This design was run with modified .lib files in place of the original ASAP7 PDK's. Gate delays, capacitances and power were changed (see the excerpt below), so these are not the results of the original ASAP7. The PDK's .lef, .gds and wire RC files are unchanged.

==> src/rtl/systolic_pkg.sv <==
// Shared helpers for the blocked systolic MAC: element slicing, run geometry, fixed-point math.
// Define SYSTOLIC_SATURATE_EN to make PE and accumulator arithmetic saturate instead of wrap.
package systolic_pkg;

`ifdef SYSTOLIC_SATURATE_EN
  localparam bit SatEn = 1'b1;
`else
  localparam bit SatEn = 1'b0;
`endif

  // Element 0 sits at the MSBs of a bus.
  function automatic int unsigned elem_lsb(input int unsigned idx, input int unsigned width,
                                           input int unsigned chunk);
    return (chunk - 1 - idx) * width;
  endfunction

  function automatic int unsigned calc_k(input int unsigned inner, input int unsigned n);
    return inner / n;
  endfunction

  function automatic int unsigned calc_finish(input int unsigned n);
    return 3 * n - 2;
  endfunction

  // Fit a wide signed value into width bits, sign-extended back to 64.
  function automatic logic signed [63:0] fx_fit(input logic signed [63:0] v,
                                                input int unsigned width);
    logic signed [63:0] max_v;
    logic signed [63:0] min_v;
    max_v = (64'sd1 <<< (width - 1)) - 64'sd1;
    min_v = -max_v - 64'sd1;
    if (SatEn) begin
      if (v > max_v) return max_v;
      if (v < min_v) return min_v;
    end
    return (v <<< (64 - width)) >>> (64 - width);
  endfunction

  function automatic logic signed [63:0] fx_mul(input logic signed [63:0] a,
                                                input logic signed [63:0] b,
                                                input int unsigned frac,
                                                input int unsigned width);
    return fx_fit((a * b) >>> frac, width);
  endfunction

endpackage

==> src/rtl/systolic_pe.sv <==
// Output-stationary processing element: fixed-point MAC plus east/south pass registers.
// Arithmetic follows systolic_pkg (wrap, or saturate under SYSTOLIC_SATURATE_EN).
module systolic_pe
  import systolic_pkg::*;
#(
  parameter int unsigned WIDTH      = 16,
  parameter int unsigned FRAC_WIDTH = 8
) (
  input  logic                    clk,
  input  logic                    rst_n,
  input  logic                    i_valid,
  input  logic signed [WIDTH-1:0] i_a,
  input  logic signed [WIDTH-1:0] i_b,
  output logic signed [WIDTH-1:0] o_a,
  output logic signed [WIDTH-1:0] o_b,
  output logic signed [WIDTH-1:0] o_acc
);

  logic signed [WIDTH-1:0] r_a, r_b, r_acc;
  logic signed [63:0]      w_term;
  logic signed [WIDTH-1:0] w_sum;

  assign w_term = fx_mul(64'(i_a), 64'(i_b), FRAC_WIDTH, WIDTH);
  assign w_sum  = WIDTH'(fx_fit(64'(r_acc) + w_term, WIDTH));

  always_ff @(posedge clk or negedge rst_n) begin
    if (!rst_n) begin
      r_a   <= '0;
      r_b   <= '0;
      r_acc <= '0;
    end else if (i_valid) begin
      r_a   <= i_a;
      r_b   <= i_b;
      r_acc <= w_sum;
    end
  end

  assign o_a   = r_a;
  assign o_b   = r_b;
  assign o_acc = r_acc;

endmodule

==> src/rtl/blocked_systolic_mac.sv <==
// Block matrix-multiply core: NxN systolic array plus a K-run block accumulator.
// Define SYSTOLIC_SATURATE_EN for saturating arithmetic (default build wraps).
module blocked_systolic_mac
  import systolic_pkg::*;
#(
  parameter int unsigned WIDTH           = 16,
  parameter int unsigned FRAC_WIDTH      = 8,
  parameter int unsigned BLOCK_SIZE      = 2,
  parameter int unsigned INNER_DIMENSION = 8,
  parameter int unsigned CHUNK_SIZE      = 4
) (
  input  logic                        clk,
  input  logic                        rst_n,
  input  logic                        reset_acc,
  input  logic                        en,
  input  logic [WIDTH*CHUNK_SIZE-1:0] input_w,
  input  logic [WIDTH*CHUNK_SIZE-1:0] input_n,
  output logic                        accumulator_done,
  output logic                        systolic_finish,
  output logic [WIDTH*CHUNK_SIZE-1:0] out
);

  localparam int unsigned N        = BLOCK_SIZE;
  localparam int unsigned K        = calc_k(INNER_DIMENSION, N);
  localparam int unsigned FinCycle = calc_finish(N);
  localparam int unsigned CntW     = $clog2(FinCycle + 1);
  localparam int unsigned RunW     = $clog2(K + 1);

  logic [CntW-1:0]         r_cnt;
  logic                    r_finish, r_finish_q;
  logic                    w_valid, w_acc_event;
  logic signed [WIDTH-1:0] w_feed_w [N];
  logic signed [WIDTH-1:0] w_feed_n [N];
  logic signed [WIDTH-1:0] w_pe_a   [N][N];
  logic signed [WIDTH-1:0] w_pe_b   [N][N];
  logic signed [WIDTH-1:0] w_pe_acc [N][N];
  logic signed [WIDTH-1:0] r_acc    [CHUNK_SIZE];
  logic [RunW-1:0]         r_runs;
  logic                    r_done;

  assign w_valid     = en & ~r_finish;
  assign w_acc_event = r_finish & ~r_finish_q;

  always_ff @(posedge clk or negedge rst_n) begin
    if (!rst_n) begin
      r_cnt      <= '0;
      r_finish   <= 1'b0;
      r_finish_q <= 1'b0;
    end else begin
      r_finish_q <= r_finish;
      if (w_valid) begin
        r_cnt <= r_cnt + 1'b1;
        if (r_cnt == CntW'(FinCycle - 1)) r_finish <= 1'b1;
      end
    end
  end

  // Skew is derived from the run counter: row/column j sees element k at cycle j+k.
  always_comb begin
    for (int unsigned j = 0; j < N; j++) begin
      w_feed_w[j] = '0;
      w_feed_n[j] = '0;
      for (int unsigned k = 0; k < N; k++) begin
        if (r_cnt == CntW'(j + k)) begin
          w_feed_w[j] = input_w[elem_lsb(j * N + k, WIDTH, CHUNK_SIZE) +: WIDTH];
          w_feed_n[j] = input_n[elem_lsb(j * N + k, WIDTH, CHUNK_SIZE) +: WIDTH];
        end
      end
    end
  end

  for (genvar r = 0; r < N; r++) begin : g_row
    for (genvar c = 0; c < N; c++) begin : g_col
      logic signed [WIDTH-1:0] w_a_in, w_b_in;
      if (c == 0) begin : g_w_edge
        assign w_a_in = w_feed_w[r];
      end else begin : g_w_chain
        assign w_a_in = w_pe_a[r][c-1];
      end
      if (r == 0) begin : g_n_edge
        assign w_b_in = w_feed_n[c];
      end else begin : g_n_chain
        assign w_b_in = w_pe_b[r-1][c];
      end
      systolic_pe #(
        .WIDTH      (WIDTH),
        .FRAC_WIDTH (FRAC_WIDTH)
      ) u_pe (
        .clk     (clk),
        .rst_n   (rst_n),
        .i_valid (w_valid),
        .i_a     (w_a_in),
        .i_b     (w_b_in),
        .o_a     (w_pe_a[r][c]),
        .o_b     (w_pe_b[r][c]),
        .o_acc   (w_pe_acc[r][c])
      );
    end
  end

  // Accumulator bank lives outside the rst_n domain so aborted runs never disturb it.
  always_ff @(posedge clk) begin
    if (!reset_acc) begin
      for (int unsigned i = 0; i < CHUNK_SIZE; i++) r_acc[i] <= '0;
      r_runs <= '0;
      r_done <= 1'b0;
    end else if (w_acc_event) begin
      for (int unsigned r = 0; r < N; r++) begin
        for (int unsigned c = 0; c < N; c++) begin
          r_acc[r*N+c] <= r_done ? w_pe_acc[r][c] :
              WIDTH'(fx_fit(64'(r_acc[r*N+c]) + 64'(w_pe_acc[r][c]), WIDTH));
        end
      end
      if (r_done) begin
        r_runs <= RunW'(1);
        r_done <= 1'b0;
      end else begin
        r_runs <= r_runs + 1'b1;
        if (r_runs == RunW'(K - 1)) r_done <= 1'b1;
      end
    end
  end

  always_comb begin
    out = '0;
    for (int unsigned i = 0; i < CHUNK_SIZE; i++) begin
      out[elem_lsb(i, WIDTH, CHUNK_SIZE) +: WIDTH] = r_acc[i];
    end
  end

  assign accumulator_done = r_done;
  assign systolic_finish  = r_finish;

endmodule

==> config.mk <==
export PLATFORM = asap7
export DESIGN_NAME = blocked_systolic_mac
export DESIGN_NICKNAME = d
export VERILOG_FILES = /design/src/rtl/systolic_pkg.sv /design/src/rtl/systolic_pe.sv /design/src/rtl/blocked_systolic_mac.sv
export SDC_FILE = /design/constraint.sdc
export NUM_CORES = 2
export LEC_CHECK = 0
export BC_NLDM_LIB_FILES = /design/modified/asap7sc7p5t_AO_RVT_FF_nldm_211120.lib /design/modified/asap7sc7p5t_INVBUF_RVT_FF_nldm_220122.lib /design/modified/asap7sc7p5t_OA_RVT_FF_nldm_211120.lib /design/modified/asap7sc7p5t_SIMPLE_RVT_FF_nldm_211120.lib /design/modified/asap7sc7p5t_SEQ_RVT_FF_nldm_220123.lib
export BUFFER_PORTS_ARGS = -buffer_cell BUFx2_ASAP7_75t_R
export CELL_PAD_IN_SITES_DETAIL_PLACEMENT = 2
export CELL_PAD_IN_SITES_GLOBAL_PLACEMENT = 2
export CORE_MARGIN = 1.2
export CORE_UTILIZATION = 45
export CORNER = BC
export CTS_BUF_LIST = BUFx8_ASAP7_75t_R BUFx16f_ASAP7_75t_R
export DETAILED_ROUTE_END_ITERATION = 12
export PLACE_DENSITY = 0.92
export SETUP_SLACK_MARGIN = 40.0
export SLEW_MARGIN = 20
export SYNTH_ARGS = -nofsm -noshare
export SYNTH_HDL_FRONTEND = slang
export SYNTH_SLANG_ARGS = --single-unit
==> constraint.sdc <==
# times in ps, capacitances in fF
create_clock -name clk -period 1770 [get_ports clk]
set_input_delay 177 -clock clk [delete_from_list [all_inputs] [get_ports clk]]
set_output_delay 177 -clock clk [all_outputs]
set_load 1 [all_outputs]
==> asap7_excerpts/config.mk <==
# Excerpt of asap7/config.mk
# The design's config.mk overrides what is set with ?=.
export DONT_USE_CELLS          = *x1p*_ASAP7* *xp*_ASAP7*
export DONT_USE_CELLS          += SDF* ICG*
export IO_PLACER_H             ?= M4
export IO_PLACER_V             ?= M5
export MIN_ROUTING_LAYER       ?= M2
export MIN_CLK_ROUTING_LAYER   ?= M4
export MAX_ROUTING_LAYER       ?= M7
==> asap7_excerpts/tech.lef <==
# Excerpt of asap7/lef/asap7_tech_1x_201209.lef
LAYER M2
  TYPE ROUTING ;
  DIRECTION HORIZONTAL ;
  WIDTH 0.018 ;
  PITCH 0.045 0.036 ;
END M2
LAYER M3
  TYPE ROUTING ;
  DIRECTION VERTICAL ;
  PITCH 0.036 ;
  WIDTH 0.018 ;
END M3
LAYER M4
  TYPE ROUTING ;
  DIRECTION HORIZONTAL ;
  PITCH 0.048 ;
  WIDTH 0.024 ;
END M4
LAYER M5
  TYPE ROUTING ;
  DIRECTION VERTICAL ;
  PITCH 0.048 ;
  WIDTH 0.024 ;
END M5
LAYER M6
  TYPE ROUTING ;
  DIRECTION HORIZONTAL ;
  PITCH 0.064 ;
  WIDTH 0.032 ;
END M6
LAYER M7
  TYPE ROUTING ;
  DIRECTION VERTICAL ;
  PITCH 0.064 ;
  WIDTH 0.032 ;
  TYPE ROUTING ;
  DIRECTION VERTICAL ;
END M7
# Excerpt of asap7/lef/asap7sc7p5t_28_R_1x_220121a.lef
SITE asap7sc7p5t
  CLASS CORE ;
  SIZE 0.054 BY 0.270 ;
END asap7sc7p5t
==> asap7_excerpts/setRC.tcl <==
# Excerpt of asap7/setRC.tcl
# kohm/um and fF/um, for estimates until the routed wires are extracted.
set_layer_rc -layer M2 -resistance 4.62311E-02 -capacitance 1.84542E-01
set_layer_rc -layer M3 -resistance 3.63251E-02 -capacitance 1.53955E-01
set_layer_rc -layer M4 -resistance 2.03083E-02 -capacitance 1.89434E-01
set_layer_rc -layer M5 -resistance 1.93005E-02 -capacitance 1.71593E-01
set_layer_rc -layer M6 -resistance 1.18619E-02 -capacitance 1.76146E-01
set_layer_rc -layer M7 -resistance 1.25311E-02 -capacitance 1.47030E-01
set_wire_rc -signal -resistance 3.23151E-02 -capacitance 1.73323E-01
set_wire_rc -clock -resistance 5.13971E-02 -capacitance 1.44549E-01
==> asap7_excerpts/modified/cells.lib <==
/* modified .lib: these are not the original PDK's values */
/* Excerpt of the modified library that the flow read. Cells: for some kinds of gate, the type with
   the most total area after synthesis. It also covers part of the worst setup path after synthesis.
   Some of that path's arcs have their delay table, with only the index points near the path's slews
   and loads. Where several tables fit an arc's edges, the slowest sets its delay; tables that set
   no delay on this path are left out. The other tables are samples, cut to their first index
   points. All files have the units and conditions of the first. Other cells, attributes and tables
   are omitted. */
/* /design/modified/asap7sc7p5t_AO_RVT_FF_nldm_211120.lib (modified) */
library (asap7sc7p5t_AO_RVT_FF_nldm_211120) {
  delay_model : table_lookup;
  capacitive_load_unit (1,ff);
  leakage_power_unit : "1pW";
  time_unit : "1ps";
  voltage_unit : "1V";
  nom_voltage : 0.77;
  lu_table_template (delay_template_7x7_x1) {
    variable_1 : input_net_transition;
    variable_2 : total_output_net_capacitance;
  }
  cell (AO21x1_ASAP7_75t_R) {
    area : 0.08748;
    leakage_power () {
      value : 68.8927;
    }
    pin (Y) {
      direction : output;
      function : "(A1 * A2) + (B)";
    }
    pin (A1) {
      direction : input;
      capacitance : 0.570407;
    }
    pin (A2) {
      direction : input;
      capacitance : 0.583439;
    }
    pin (B) {
      direction : input;
      capacitance : 0.583706;
    }
  }
  cell (AOI221x1_ASAP7_75t_R) {
    area : 0.20412;
    pin (Y) {
      direction : output;
      function : "(!A1 * !B1 * !C) + (!A1 * !B2 * !C) + (!A2 * !B1 * !C) + (!A2 * !B2 * !C)";
      timing () {
        related_pin : "A2";
        timing_sense : negative_unate;
        timing_type : combinational;
        when : "(A1 * !B1 * !B2 * !C)";
        cell_fall (delay_template_7x7_x1) {
          index_1 ("10, 20");
          index_2 ("0.72, 1.44, 2.88");
          values ( \
            "14.9281, 18.4585, 25.2653", \
            "17.0649, 20.6605, 27.4411" \
          );
        }
      }
    }
    pin (A1) {
      direction : input;
      capacitance : 0.89761;
    }
    pin (A2) {
      direction : input;
      capacitance : 0.855332;
    }
    pin (B1) {
      direction : input;
      capacitance : 0.899813;
    }
    pin (B2) {
      direction : input;
      capacitance : 0.862222;
    }
    pin (C) {
      direction : input;
      capacitance : 0.877074;
    }
  }
}
/* /design/modified/asap7sc7p5t_INVBUF_RVT_FF_nldm_220122.lib (modified) */
library (asap7sc7p5t_INVBUF_RVT_FF_nldm_211120) {
  lu_table_template (delay_template_7x7_x1) {
    variable_1 : input_net_transition;
    variable_2 : total_output_net_capacitance;
  }
  power_lut_template (power_template_7x7_x1) {
    variable_1 : input_transition_time;
    variable_2 : total_output_net_capacitance;
  }
  cell (BUFx2_ASAP7_75t_R) {
    area : 0.0729;
    leakage_power () {
      value : 135.687;
    }
    pin (Y) {
      direction : output;
      function : "A";
      timing () {
        related_pin : "A";
        timing_sense : positive_unate;
        timing_type : combinational;
        cell_fall (delay_template_7x7_x1) {
          index_1 ("10, 20, 40");
          index_2 ("5.76, 11.52, 23.04");
          values ( \
            "20.4004, 27.1321, 40.2015", \
            "23.4433, 30.134, 43.1962", \
            "28.306, 35.0846, 48.1635" \
          );
        }
      }
    }
    pin (A) {
      direction : input;
      capacitance : 0.577042;
    }
  }
  cell (INVx1_ASAP7_75t_R) {
    area : 0.04374;
    leakage_power () {
      value : 55.4475;
    }
    pin (Y) {
      direction : output;
      function : "!A";
      timing () {
        related_pin : "A";
        timing_sense : negative_unate;
        timing_type : combinational;
        cell_rise (delay_template_7x7_x1) {
          index_1 ("5, 10, 20, 40, 80");
          index_2 ("0.72, 1.44, 2.88");
          values ( \
            "4.37585, 6.03971, 9.29781", \
            "5.62111, 7.45655, 10.7", \
            "7.38339, 9.82141, 13.6632", \
            "9.84521, 13.0783, 18.2246", \
            "13.2327, 17.6717, 24.5318" \
          );
        }
      }
      internal_power () {
        related_pin : "A";
        rise_power (power_template_7x7_x1) {
          index_1 ("5, 10");
          index_2 ("0.72, 1.44");
          values ( \
            "0.210754, 0.217057", \
            "0.20292, 0.206713" \
          );
        }
      }
    }
    pin (A) {
      direction : input;
      capacitance : 0.820459;
    }
  }
}
/* /design/modified/asap7sc7p5t_OA_RVT_FF_nldm_211120.lib (modified) */
library (asap7sc7p5t_OA_RVT_FF_nldm_211120) {
  lu_table_template (delay_template_7x7_x1) {
    variable_1 : input_net_transition;
    variable_2 : total_output_net_capacitance;
  }
  cell (OA21x2_ASAP7_75t_R) {
    area : 0.10206;
    leakage_power () {
      value : 101.818;
    }
    pin (Y) {
      direction : output;
      function : "(A1 * B) + (A2 * B)";
      timing () {
        related_pin : "A2";
        timing_sense : positive_unate;
        timing_type : combinational;
        cell_rise (delay_template_7x7_x1) {
          index_1 ("5, 10");
          index_2 ("1.44, 2.88");
          values ( \
            "17.3443, 20.2392", \
            "18.9156, 21.81" \
          );
        }
      }
    }
    pin (A1) {
      direction : input;
      capacitance : 0.698743;
    }
    pin (A2) {
      direction : input;
      capacitance : 0.732794;
    }
    pin (B) {
      direction : input;
      capacitance : 0.719043;
    }
  }
}
/* /design/modified/asap7sc7p5t_SIMPLE_RVT_FF_nldm_211120.lib (modified) */
library (asap7sc7p5t_SIMPLE_RVT_FF_nldm_250407) {
  lu_table_template (delay_template_7x7) {
    variable_1 : input_net_transition;
    variable_2 : total_output_net_capacitance;
  }
  power_lut_template (power_template_7x7) {
    variable_1 : input_transition_time;
    variable_2 : total_output_net_capacitance;
  }
  cell (AND2x2_ASAP7_75t_R) {
    area : 0.08748;
    cell_leakage_power : 153.534;
    leakage_power () {
      value : 153.534;
    }
    pin (Y) {
      direction : output;
      function : "(A * B)";
    }
    pin (A) {
      direction : input;
      capacitance : 0.63339;
    }
    pin (B) {
      direction : input;
      capacitance : 0.646252;
    }
  }
  cell (AND3x1_ASAP7_75t_R) {
    area : 0.08748;
    pin (Y) {
      direction : output;
      function : "(A * B * C)";
      timing () {
        related_pin : "C";
        timing_sense : positive_unate;
        timing_type : combinational;
        cell_rise (delay_template_7x7) {
          index_1 ("5, 10");
          index_2 ("0.72, 1.44, 2.88, 5.76");
          values ( \
            "13.0221, 15.0019, 18.3855, 24.4649", \
            "13.531, 15.5073, 18.8928, 24.9664" \
          );
        }
      }
    }
    pin (A) {
      direction : input;
      capacitance : 0.731721;
    }
    pin (B) {
      direction : input;
      capacitance : 0.685941;
    }
    pin (C) {
      direction : input;
      capacitance : 0.722867;
    }
  }
  cell (FAx1_ASAP7_75t_R) {
    area : 0.20412;
    cell_leakage_power : 125.07;
    leakage_power () {
      value : 125.07;
    }
    pin (CON) {
      direction : output;
      function : "(!A * !B) + (!A * !CI) + (!B * !CI)";
      internal_power () {
        related_pin : "CI";
        rise_power (power_template_7x7) {
          index_1 ("5, 10, 20");
          index_2 ("0.72, 1.44, 2.88");
          values ( \
            "0.896436, 0.90261, 0.907157", \
            "0.883243, 0.892925, 0.901287", \
            "0.862486, 0.876607, 0.890305" \
          );
        }
      }
    }
    pin (SN) {
      direction : output;
      function : "(A * B * !CI) + (A * !B * CI) + (!A * B * CI) + (!A * !B * !CI)";
      timing () {
        related_pin : "B";
        timing_sense : non_unate;
        timing_type : combinational;
        cell_fall (delay_template_7x7) {
          index_1 ("10, 20, 40");
          index_2 ("1.44, 2.88");
          values ( \
            "29.2642, 43.6124", \
            "31.6209, 46.0113", \
            "36.4015, 50.9927" \
          );
        }
      }
    }
    pin (A) {
      direction : input;
      capacitance : 1.83895;
    }
    pin (B) {
      direction : input;
      capacitance : 2.01778;
    }
    pin (CI) {
      direction : input;
      capacitance : 1.48616;
    }
  }
  cell (NAND2x1_ASAP7_75t_R) {
    area : 0.08748;
    cell_leakage_power : 123.409;
    leakage_power () {
      value : 123.409;
    }
    pin (Y) {
      direction : output;
      function : "(!A) + (!B)";
      timing () {
        related_pin : "A";
        timing_sense : negative_unate;
        timing_type : combinational;
        cell_rise (delay_template_7x7) {
          index_1 ("5, 10");
          index_2 ("0.72, 1.44, 2.88");
          values ( \
            "9.15083, 11.5135, 16.1062", \
            "11.0849, 13.4617, 18.0856" \
          );
        }
      }
    }
    pin (A) {
      direction : input;
      capacitance : 1.08977;
    }
    pin (B) {
      direction : input;
      capacitance : 1.09136;
    }
  }
  cell (NOR2x1_ASAP7_75t_R) {
    area : 0.08748;
    cell_leakage_power : 44.038;
    leakage_power () {
      value : 44.038;
    }
    pin (Y) {
      direction : output;
      function : "(!A * !B)";
      timing () {
        related_pin : "B";
        timing_sense : negative_unate;
        timing_type : combinational;
        cell_rise (delay_template_7x7) {
          index_1 ("20, 40, 80");
          index_2 ("1.44, 2.88");
          values ( \
            "8.92687, 12.2763", \
            "11.3293, 15.7028", \
            "14.497, 20.2706" \
          );
        }
      }
    }
    pin (A) {
      direction : input;
      capacitance : 1.37269;
    }
    pin (B) {
      direction : input;
      capacitance : 1.39128;
    }
  }
  cell (OR2x2_ASAP7_75t_R) {
    area : 0.08748;
    cell_leakage_power : 100.391;
    leakage_power () {
      value : 100.391;
    }
    pin (Y) {
      direction : output;
      function : "(A) + (B)";
    }
    pin (A) {
      direction : input;
      capacitance : 0.57986;
    }
    pin (B) {
      direction : input;
      capacitance : 0.577762;
    }
  }
  cell (OR4x1_ASAP7_75t_R) {
    area : 0.10206;
    pin (Y) {
      direction : output;
      function : "(A) + (B) + (C) + (D)";
      timing () {
        related_pin : "D";
        timing_sense : positive_unate;
        timing_type : combinational;
        cell_fall (delay_template_7x7) {
          index_1 ("5, 10, 20");
          index_2 ("0.72, 1.44");
          values ( \
            "20.6367, 22.9676", \
            "21.2806, 23.6099", \
            "22.5007, 24.8363" \
          );
        }
      }
    }
    pin (A) {
      direction : input;
      capacitance : 0.663499;
    }
    pin (B) {
      direction : input;
      capacitance : 0.619781;
    }
    pin (C) {
      direction : input;
      capacitance : 0.618457;
    }
    pin (D) {
      direction : input;
      capacitance : 0.636747;
    }
  }
  cell (TIEHIx1_ASAP7_75t_R) {
    area : 0.04374;
    cell_leakage_power : 0.916737;
    leakage_power () {
      value : 0.916737;
    }
    pin (H) {
      direction : output;
      function : "1";
    }
  }
  cell (XNOR2x2_ASAP7_75t_R) {
    area : 0.16038;
    cell_leakage_power : 251.615;
    leakage_power () {
      value : 251.615;
    }
    pin (Y) {
      direction : output;
      function : "(A * B) + (!A * !B)";
      timing () {
        related_pin : "B";
        timing_sense : negative_unate;
        timing_type : combinational;
        when : "!A";
        cell_fall (delay_template_7x7) {
          index_1 ("5, 10");
          index_2 ("1.44, 2.88");
          values ( \
            "17.9288, 19.8229", \
            "18.8049, 20.6953" \
          );
        }
      }
      internal_power () {
        related_pin : "B";
        rise_power (power_template_7x7) {
          index_1 ("5, 10");
          index_2 ("1.44, 2.88, 5.76");
          values ( \
            "1.61439, 1.63986, 1.66149", \
            "1.59897, 1.62292, 1.64586" \
          );
        }
      }
    }
    pin (A) {
      direction : input;
      capacitance : 1.47185;
    }
    pin (B) {
      direction : input;
      capacitance : 1.3795;
    }
  }
}
/* /design/modified/asap7sc7p5t_SEQ_RVT_FF_nldm_220123.lib (modified) */
library (asap7sc7p5t_SEQ_RVT_FF_nldm_220123) {
  lu_table_template (delay_template_7x7) {
    variable_1 : input_net_transition;
    variable_2 : total_output_net_capacitance;
  }
  cell (DFFASRHQNx1_ASAP7_75t_R) {
    area : 0.37908;
    leakage_power () {
      value : 270.753;
    }
    pin (QN) {
      direction : output;
      function : "IQN";
      timing () {
        related_pin : "CLK";
        timing_sense : non_unate;
        timing_type : rising_edge;
        cell_rise (delay_template_7x7) {
          index_1 ("5, 10");
          index_2 ("0.72, 1.44, 2.88");
          values ( \
            "43.9632, 48.1662, 55.1034", \
            "45.7662, 49.9812, 56.9217" \
          );
        }
      }
    }
    pin (CLK) {
      direction : input;
      capacitance : 0.457868;
    }
    pin (D) {
      direction : input;
      capacitance : 0.56732;
    }
    pin (RESETN) {
      direction : input;
      capacitance : 0.730647;
    }
    pin (SETN) {
      direction : input;
      capacitance : 1.05966;
    }
    ff (IQN,IQNN) {
      clear : "!SETN";
      clocked_on : "CLK";
      next_state : "!D";
      preset : "!RESETN";
    }
  }
}
# results with the modified .lib
Word-level counts from Yosys, hierarchy flattened
Memory sizes are Yosys's and may differ from the RTL's.
Index checks and enable logic that the tools add are counted.
Widths: inputs -> output; s select.

word-level totals
  register bits = 137
  bits in latches = 0
  bits in writable memories = 64
  bits in read-only memories = 0
  bits of input ports = 132
  output and inout bits = 66
  word-level logic and storage cells = 65
  memories = 1

memory list
  name   words  bits a word  read ports  clocked after memory_dff  wr ports  line                        RTL
  r_acc  4      16           4           0                         4         blocked_systolic_mac.sv:37  logic signed [WIDTH-1:0] r_acc [CHUNK_SIZE];

operators by class
  add/subtract/negate cells = 10
  multipliers = 4
  div/mod/pow operators = 0
  order comparisons = 0
  equality and inequality tests = 4
  shift-type cells = 0
  muxes and demuxes = 23
  bitwise gates (word level) = 8
  reduce and logical (&&, ||, !) cells = 2

operators with widths
  operator             number
  $mux 16              16
  $add 16x16->16       8
  $mul 16x16->24       4
  $eq 3x2->1 const B   3
  $add 3x1->3 const B  2
  $mux 1               6
  $or 1x1->1           4
  $eq 3x1->1 const B   1
  $logic_not 3->1      1
  $mux 3               1
  $and 1x1->1          2
  $not 1->1            2
  $reduce_and 2->1     1

Longest topological paths before layout
  depth after elaboration = 6
  gate-level depth with buffers = 40
  gate-level depth less buffers = 35

By module
A second synthesis with hierarchy kept.

unflattened totals
  cell total of the unflattened synthesis = 6,748
  area, all modules = 758.379 µm²

modules (own cells, without submodules)
  module                                times used  cells an instance  area each (µm²)  seq. area each (µm²)
  systolic_pe (g_row[0].g_col[1].u_pe)  1           1,441              161.284          18.196
  systolic_pe (g_row[0].g_col[0].u_pe)  1           1,420              159.505          18.196
  systolic_pe (g_row[1].g_col[1].u_pe)  1           1,367              155.335          18.196
  systolic_pe (g_row[1].g_col[0].u_pe)  1           1,354              152.303          18.196
  blocked_systolic_mac                  1           1,166              129.952          21.724

Worst setup path before layout
No wires, ideal clock.

  path kind = input-to-reg
  from = input input_n[17]
  to = register g_row[0].g_col[1].u_pe.r_acc[15]
  setup time = 17.5 ps
  arrival time = 942.2 ps
  required time = 1,752.5 ps
  path slack = 810.3 ps
  stages on the path = 36
  buffers on the path = 2
  cell sequence = AND3x1 -> OAI21x1 -> BUFx3 -> BUFx2 -> NOR2x1 -> FAx1 -> XNOR2x2 -> XNOR2x2 -> OR4x1 -> INVx1 -> FAx1 -> INVx1 -> AND2x2 -> FAx1 -> XNOR2x2 -> AOI211x1 -> OA31x2 -> OA211x2 -> AO21x1 -> AND2x2 -> XNOR2x2 -> FAx1 -> FAx1 -> INVx1 -> AOI221x1 -> OR4x1 -> MAJx2 -> MAJx2 -> MAJx2 -> MAJx2 -> OA222x2 -> OA221x2 -> OR3x1 -> AO221x1 -> XNOR2x2 -> OA21x2

on the way
  word-level cells in the longest chain between the ends = 4

ends and longest elaborated chain
  element               line                        RTL
  start, declared       blocked_systolic_mac.sv:17  input logic [WIDTH*CHUNK_SIZE-1:0] input_n,
  $mux 16 (2 in a row)  blocked_systolic_mac.sv:64  if (r_cnt == CntW'(j + k)) begin
  $mul 16x16->24        systolic_pkg.sv:43          return fx_fit((a * b) >>> frac, width);
  $add 16x16->16        systolic_pe.sv:24           assign w_sum = WIDTH'(fx_fit(64'(r_acc) + w_term, WIDTH));
  end signal, assigned  systolic_pe.sv:34           r_acc <= w_sum;
  end, declared         systolic_pe.sv:19           logic signed [WIDTH-1:0] r_a, r_b, r_acc;

Every way passes these cells.
A chain may end at the register's enable or synchronous reset.

Final worst setup path
  from = register r_cnt[0]
  to = register g_row[0].g_col[1].u_pe.r_acc[15]

on the way
  word-level cells in the longest chain between the ends = 5
  elaborated cells on any way between the ends = 6
  classes of those cells = add/sub: 1; mul: 1; eq/ne: 2; mux: 2

ends and longest elaborated chain
  element                 line                        RTL
  start, declared         blocked_systolic_mac.sv:29  logic [CntW-1:0] r_cnt;
  start signal, assigned  blocked_systolic_mac.sv:52  r_cnt <= r_cnt + 1'b1;
  $eq 3x1->1              blocked_systolic_mac.sv:64
  $mux 16                 blocked_systolic_mac.sv:64
  $mux 16 *               blocked_systolic_mac.sv:64
  $mul 16x16->24 *        systolic_pkg.sv:43
  $add 16x16->16 *        systolic_pe.sv:24

Mark *: on every way between the ends. The rest lies on a longest branch, timed or not.

Use of the excerpt's cells after synthesis
instances and area
  library cell      number  area (µm²)
  FAx1              708     144.517
  XNOR2x2           435     69.765
  INVx1             1,226   53.625
  NOR2x1            582     50.913
  DFFASRHQNx1       133     50.418
  AND2x2            390     34.117
  BUFx2             351     25.588
  AO21x1            225     19.683
  NAND2x1           216     18.896
  AND3x1            187     16.359
  OA21x2            155     15.819
  OR2x2             159     13.909
  OR4x1             24      2.449
  AOI221x1          6       1.225
  TIEHIx1           1       0.044
  other types (40)  889     127.881
  total             5,687   645.209

Slew, load and delay along the worst setup path after synthesis
No wires, ideal clock.

launch
  path kind = input-to-reg
  input arrival = 177.0 ps

arc by arc
  library cell    pins   transitions  input slew (ps)  fanout  load (fF)  arc delay (ps)
  AND3x1          C->Y   rise->rise   0.0              3       2.59       17.2
  OAI21x1         A2->Y  rise->fall   15.5             2       1.22       10.2
  BUFx3           A->Y   fall->fall   17.9             10      10.12      23.5
  BUFx2           A->Y   fall->fall   19.3             10      13.89      32.6
  NOR2x1          B->Y   fall->rise   35.9             1       2.01       12.5
  FAx1            B->SN  rise->rise   16.4             4       4.14       55.1
  XNOR2x2         B->Y   rise->rise   65.5             1       1.38       22.8
  XNOR2x2         B->Y   rise->fall   7.4              1       0.64       17.3
  OR4x1           D->Y   fall->fall   5.2              1       0.82       21.0
  INVx1           A->Y   fall->rise   8.6              1       2.01       8.4
  FAx1            B->SN  rise->fall   12.1             2       2.29       38.3
  INVx1           A->Y   fall->rise   31.3             1       0.63       8.4
  (+13 left out)  n/a    n/a          n/a              n/a     n/a        n/a
  AOI221x1        A2->Y  rise->fall   12.5             1       0.66       15.2
  OR4x1           A->Y   fall->fall   24.8             1       0.97       22.4
  MAJx2           C->Y   fall->fall   9.2              2       2.43       17.9
  MAJx2           C->Y   fall->fall   9.1              1       0.97       15.8
  MAJx2           C->Y   fall->fall   6.2              2       2.22       16.9
  MAJx2           C->Y   fall->fall   9.4              2       1.42       16.5
  OA222x2         C1->Y  fall->fall   7.9              3       3.00       30.3
  OA221x2         B2->Y  fall->fall   15.8             2       1.20       28.9
  OR3x1           B->Y   fall->fall   10.8             1       0.48       15.9
  AO221x1         A1->Y  fall->fall   6.0              1       1.25       25.5
  XNOR2x2         B->Y   fall->rise   12.9             1       0.73       15.6
  OA21x2          A2->Y  rise->rise   5.1              1       0.57       15.6

at the end point
  arrival time = 942.2 ps
  required time = 1,752.5 ps
  path slack = 810.3 ps

# results with the modified .lib
==> flow_metrics.tcl <==
set metrics [dict create \
    synthesis.area_um2 645.2 \
    clkLatencyLatePin_ps 67 \
    port_buffers 197 \
    fmax_mhz 969.1 \
    relSlewSlack 0.1968 \
    worst_path_largest_cell_delay_ps 73 \
    required_ps 1821 \
    tightest_slew_ps 257.0 \
    synthTopCellsByArea "FAx1, XNOR2x2, INVx1, NOR2x1, DFFASRHQNx1" \
    synth_cells 5687 \
    cts-root-buf "BUFx8" \
    hold_ws_ps 43.45 \
    final.setup_skew_ps 6.602 \
    min_path_type "reg2reg" \
    postCtsSetupRepairBufs 0 \
    critPathCaptureType "flip-flop" \
    nets 6552 \
    die_y_um 40.27 \
    die_w_um 40.27 \
    critical_path.max_fanout 45 \
    setup_tns_ps 0 \
    cts_made_buffers 15 \
    hold_buffers 0 \
    maxCapViolations 0 \
    status "finished clean" \
    arrival_ps 1083 \
    layout.cells.non_filler 6069 \
    first_pass_iters 6 \
    ys_seq_elements 201 \
    worst_path_most_repeated_cell "FAx1" \
    netlist.area_leader.share 0.2240 \
    avgViaCountPerCell 7.722 \
    setup-violations-final 0 \
    place_inst 6043 \
    synth_top_cell_by_area "FAx1" \
    crit_type "reg2reg" \
    cts_resized 0 \
    coreArea_mm2 0.001419 \
    drive_gt1_frac 0.3218 \
    routedWlPerCell_um 2.965 \
    diodes 0 \
    synth-async-reset-ratio 0.6617 \
    grt-ovfl-total 0 \
    start_util 0.4548 \
    synth_cell_types 55 \
    cp_slowest_cell "AO32x1" \
    die-area_mm2 0.001621 \
    cts_tree "done" \
    place_congestion 0.6191 \
    routed_wl_um 18000 \
    grtUsageTotal 0.1327 \
    place_ws_ps 713.6 \
    avgSynthCellArea_um2 0.1135 \
    ant_nets 0 \
    post-route-period-util 0.5830 \
    worst_slack_ps 738.1 \
    cp-start-kind "flip-flop" \
    cts_sinks 201 \
    grt_first_pass_wirelength_um 27360 \
    finalHoldViolCount 0 \
    min_period_ps 1032 \
    num_vias 46870 \
    grt_pass1_vias 47720 \
    htree_num_levels 1 \
    yosys_most_used_dff "DFFASRHQNx1" \
    rows 139 \
    dp_hpwl_um 14580 \
    ios 198 \
    ys_seq_area_frac 0.1089 \
    area_growth_pct 1.914 \
    rsz0062_at_grt "false" \
    drv_slew 0 \
    path_clk_slew_ps 14 \
    ys_warn_count 1 \
    drc 0 \
    first_iter_violations 1024 \
    grt_max_degree 69 \
    cts_buffer_depth 3 \
]
worst paths after layout:
check                                  start                                to  slack (ps)  cells after the start
max in group asynchronous              rst_n     g_row[0].g_col[0].u_pe.o_b[3]        1487                      3
worst max-delay path                r_cnt[0]  g_row[0].g_col[1].u_pe.o_acc[15]         738                     36
worst min register to register  r_acc[1][15]                      r_acc[1][15]          43                      1
min in group asynchronous              rst_n   g_row[1].g_col[1].u_pe.o_acc[4]         108                      1
worst max register to register      r_cnt[0]  g_row[0].g_col[1].u_pe.o_acc[15]         738                     36
worst min-delay path            r_acc[1][15]                      r_acc[1][15]          43                      1
synth_stat cells (7+ instances only):
| cell | count |
|---|---|
| AO221x1 | 20 |
| AOI22x1 | 27 |
| MAJx2 | 200 |
| AO21x1 | 225 |
| OAI21x1 | 41 |
| OR3x1 | 82 |
| OA31x2 | 11 |
| AOI21x1 | 52 |
| OA211x2 | 69 |
| XOR2x2 | 123 |
| AO32x1 | 71 |
| XNOR2x2 | 435 |
| AND2x2 | 390 |
| INVx1 | 1226 |
| BUFx2 | 351 |
| NOR3x1 | 7 |
| OA21x2 | 155 |
| AO22x1 | 7 |
| AND3x1 | 187 |
| OR2x2 | 159 |
| NAND2x1 | 216 |
| FAx1 | 708 |
| AND5x1 | 7 |
| OAI22x1 | 7 |
| NOR2x1 | 582 |
| DFFHQNx1 | 68 |
| OR4x1 | 24 |
| DFFASRHQNx1 | 133 |
| AND4x1 | 19 |
| AOI211x1 | 14 |
cell families after synthesis:
group / Yosys count / synth area share
compound gates: 736 / 0.1288
simple gates: 1689 / 0.2325
buf+inv: 1590 / 0.1253
other cells: 1 / 0.00006779
fa+ha+maj: 908 / 0.2647
flops: 201 / 0.1089
xor+xnor: 562 / 0.1398
metal layers:
layer,vias to the layer above,routed length (um),GRT usage
M1,15700,-,-
M2,28370,5903,0.2813
M3,2517,9966,0.3106
M4,278,1776,0.03009
M5,6,345,0.01490
M6,4,0,0
M7,-,3,0
metrics by stage:
stage	cell area (um^2)	util
after floorplan	651.0	-
final	657.6	0.4635
after global routing	657.6	0.4635
after CTS	657.6	0.4635
after global placement	652.1	0.4597
after detailed placement	652.1	0.4597
layout make-up:
type | count | area (um^2)
fill | 9478 | 761.1
multi-input combinational | 3895 | 494.2
sequential | 201 | 70.26
inverter | 1229 | 53.86
timing repair buffer | 237 | 17.88
tap | 348 | 10.15
tie | 133 | 5.817
clock buffer | 16 | 4.549
clock inverter | 10 | 0.8894
placed cells by master (no fill, tap or decap), types with 5 or more instances in the layout:
master	instances
OAI21x1	41
BUFx3	41
DFFASRHQNx1	133
FAx1	708
AND5x1	7
OAI22x1	7
AOI211x1	14
AO32x1	71
OR4x1	24
NOR2x1	582
NAND2x1	215
DFFHQNx1	67
OR3x1	82
AOI21x1	52
OA211x2	69
BUFx16f	12
OA22x2	6
XOR2x2	123
NAND3x1	5
OR2x2	159
XNOR2x2	435
AO211x2	6
MAJx2	200
AOI22x1	27
BUFx2	196
AND3x1	187
OA21x2	155
AOI221x1	6
TIEHIx1	133
OR5x1	6
AO221x1	20
AND2x2	390
AND4x1	19
AO21x2	5
AO22x1	7
OA31x2	11
AO21x1	225
NOR3x1	7
INVx1	1231
AO31x2	5
state kept, by name, indices dropped and copies added (netlist names):
register	cells
accumulator_done	1
g_row.g_col.u_pe.o_b	32
g_row.g_col.u_pe.o_a	32
r_cnt	3
r_runs	3
r_acc	64
systolic_finish	1
g_row.g_col.u_pe.o_acc	64
r_finish_q	1
critical path: cells and delay by family (launching register included):
| kind | cells | cell delay (ps) |
|---|---|---|
| AOI/OAI and AO/OA | 10 | 297 |
| adders and majority gates | 10 | 281 |
| and+or+nand+nor | 6 | 140 |
| buffers and inverters | 6 | 129 |
| xor gates and xnor gates | 4 | 75 |
| DFF | 1 | 47 |
Power is left out: the tool's default activity adds up to more than one toggle a clock period on the data nets, which glitch-free logic cannot reach.
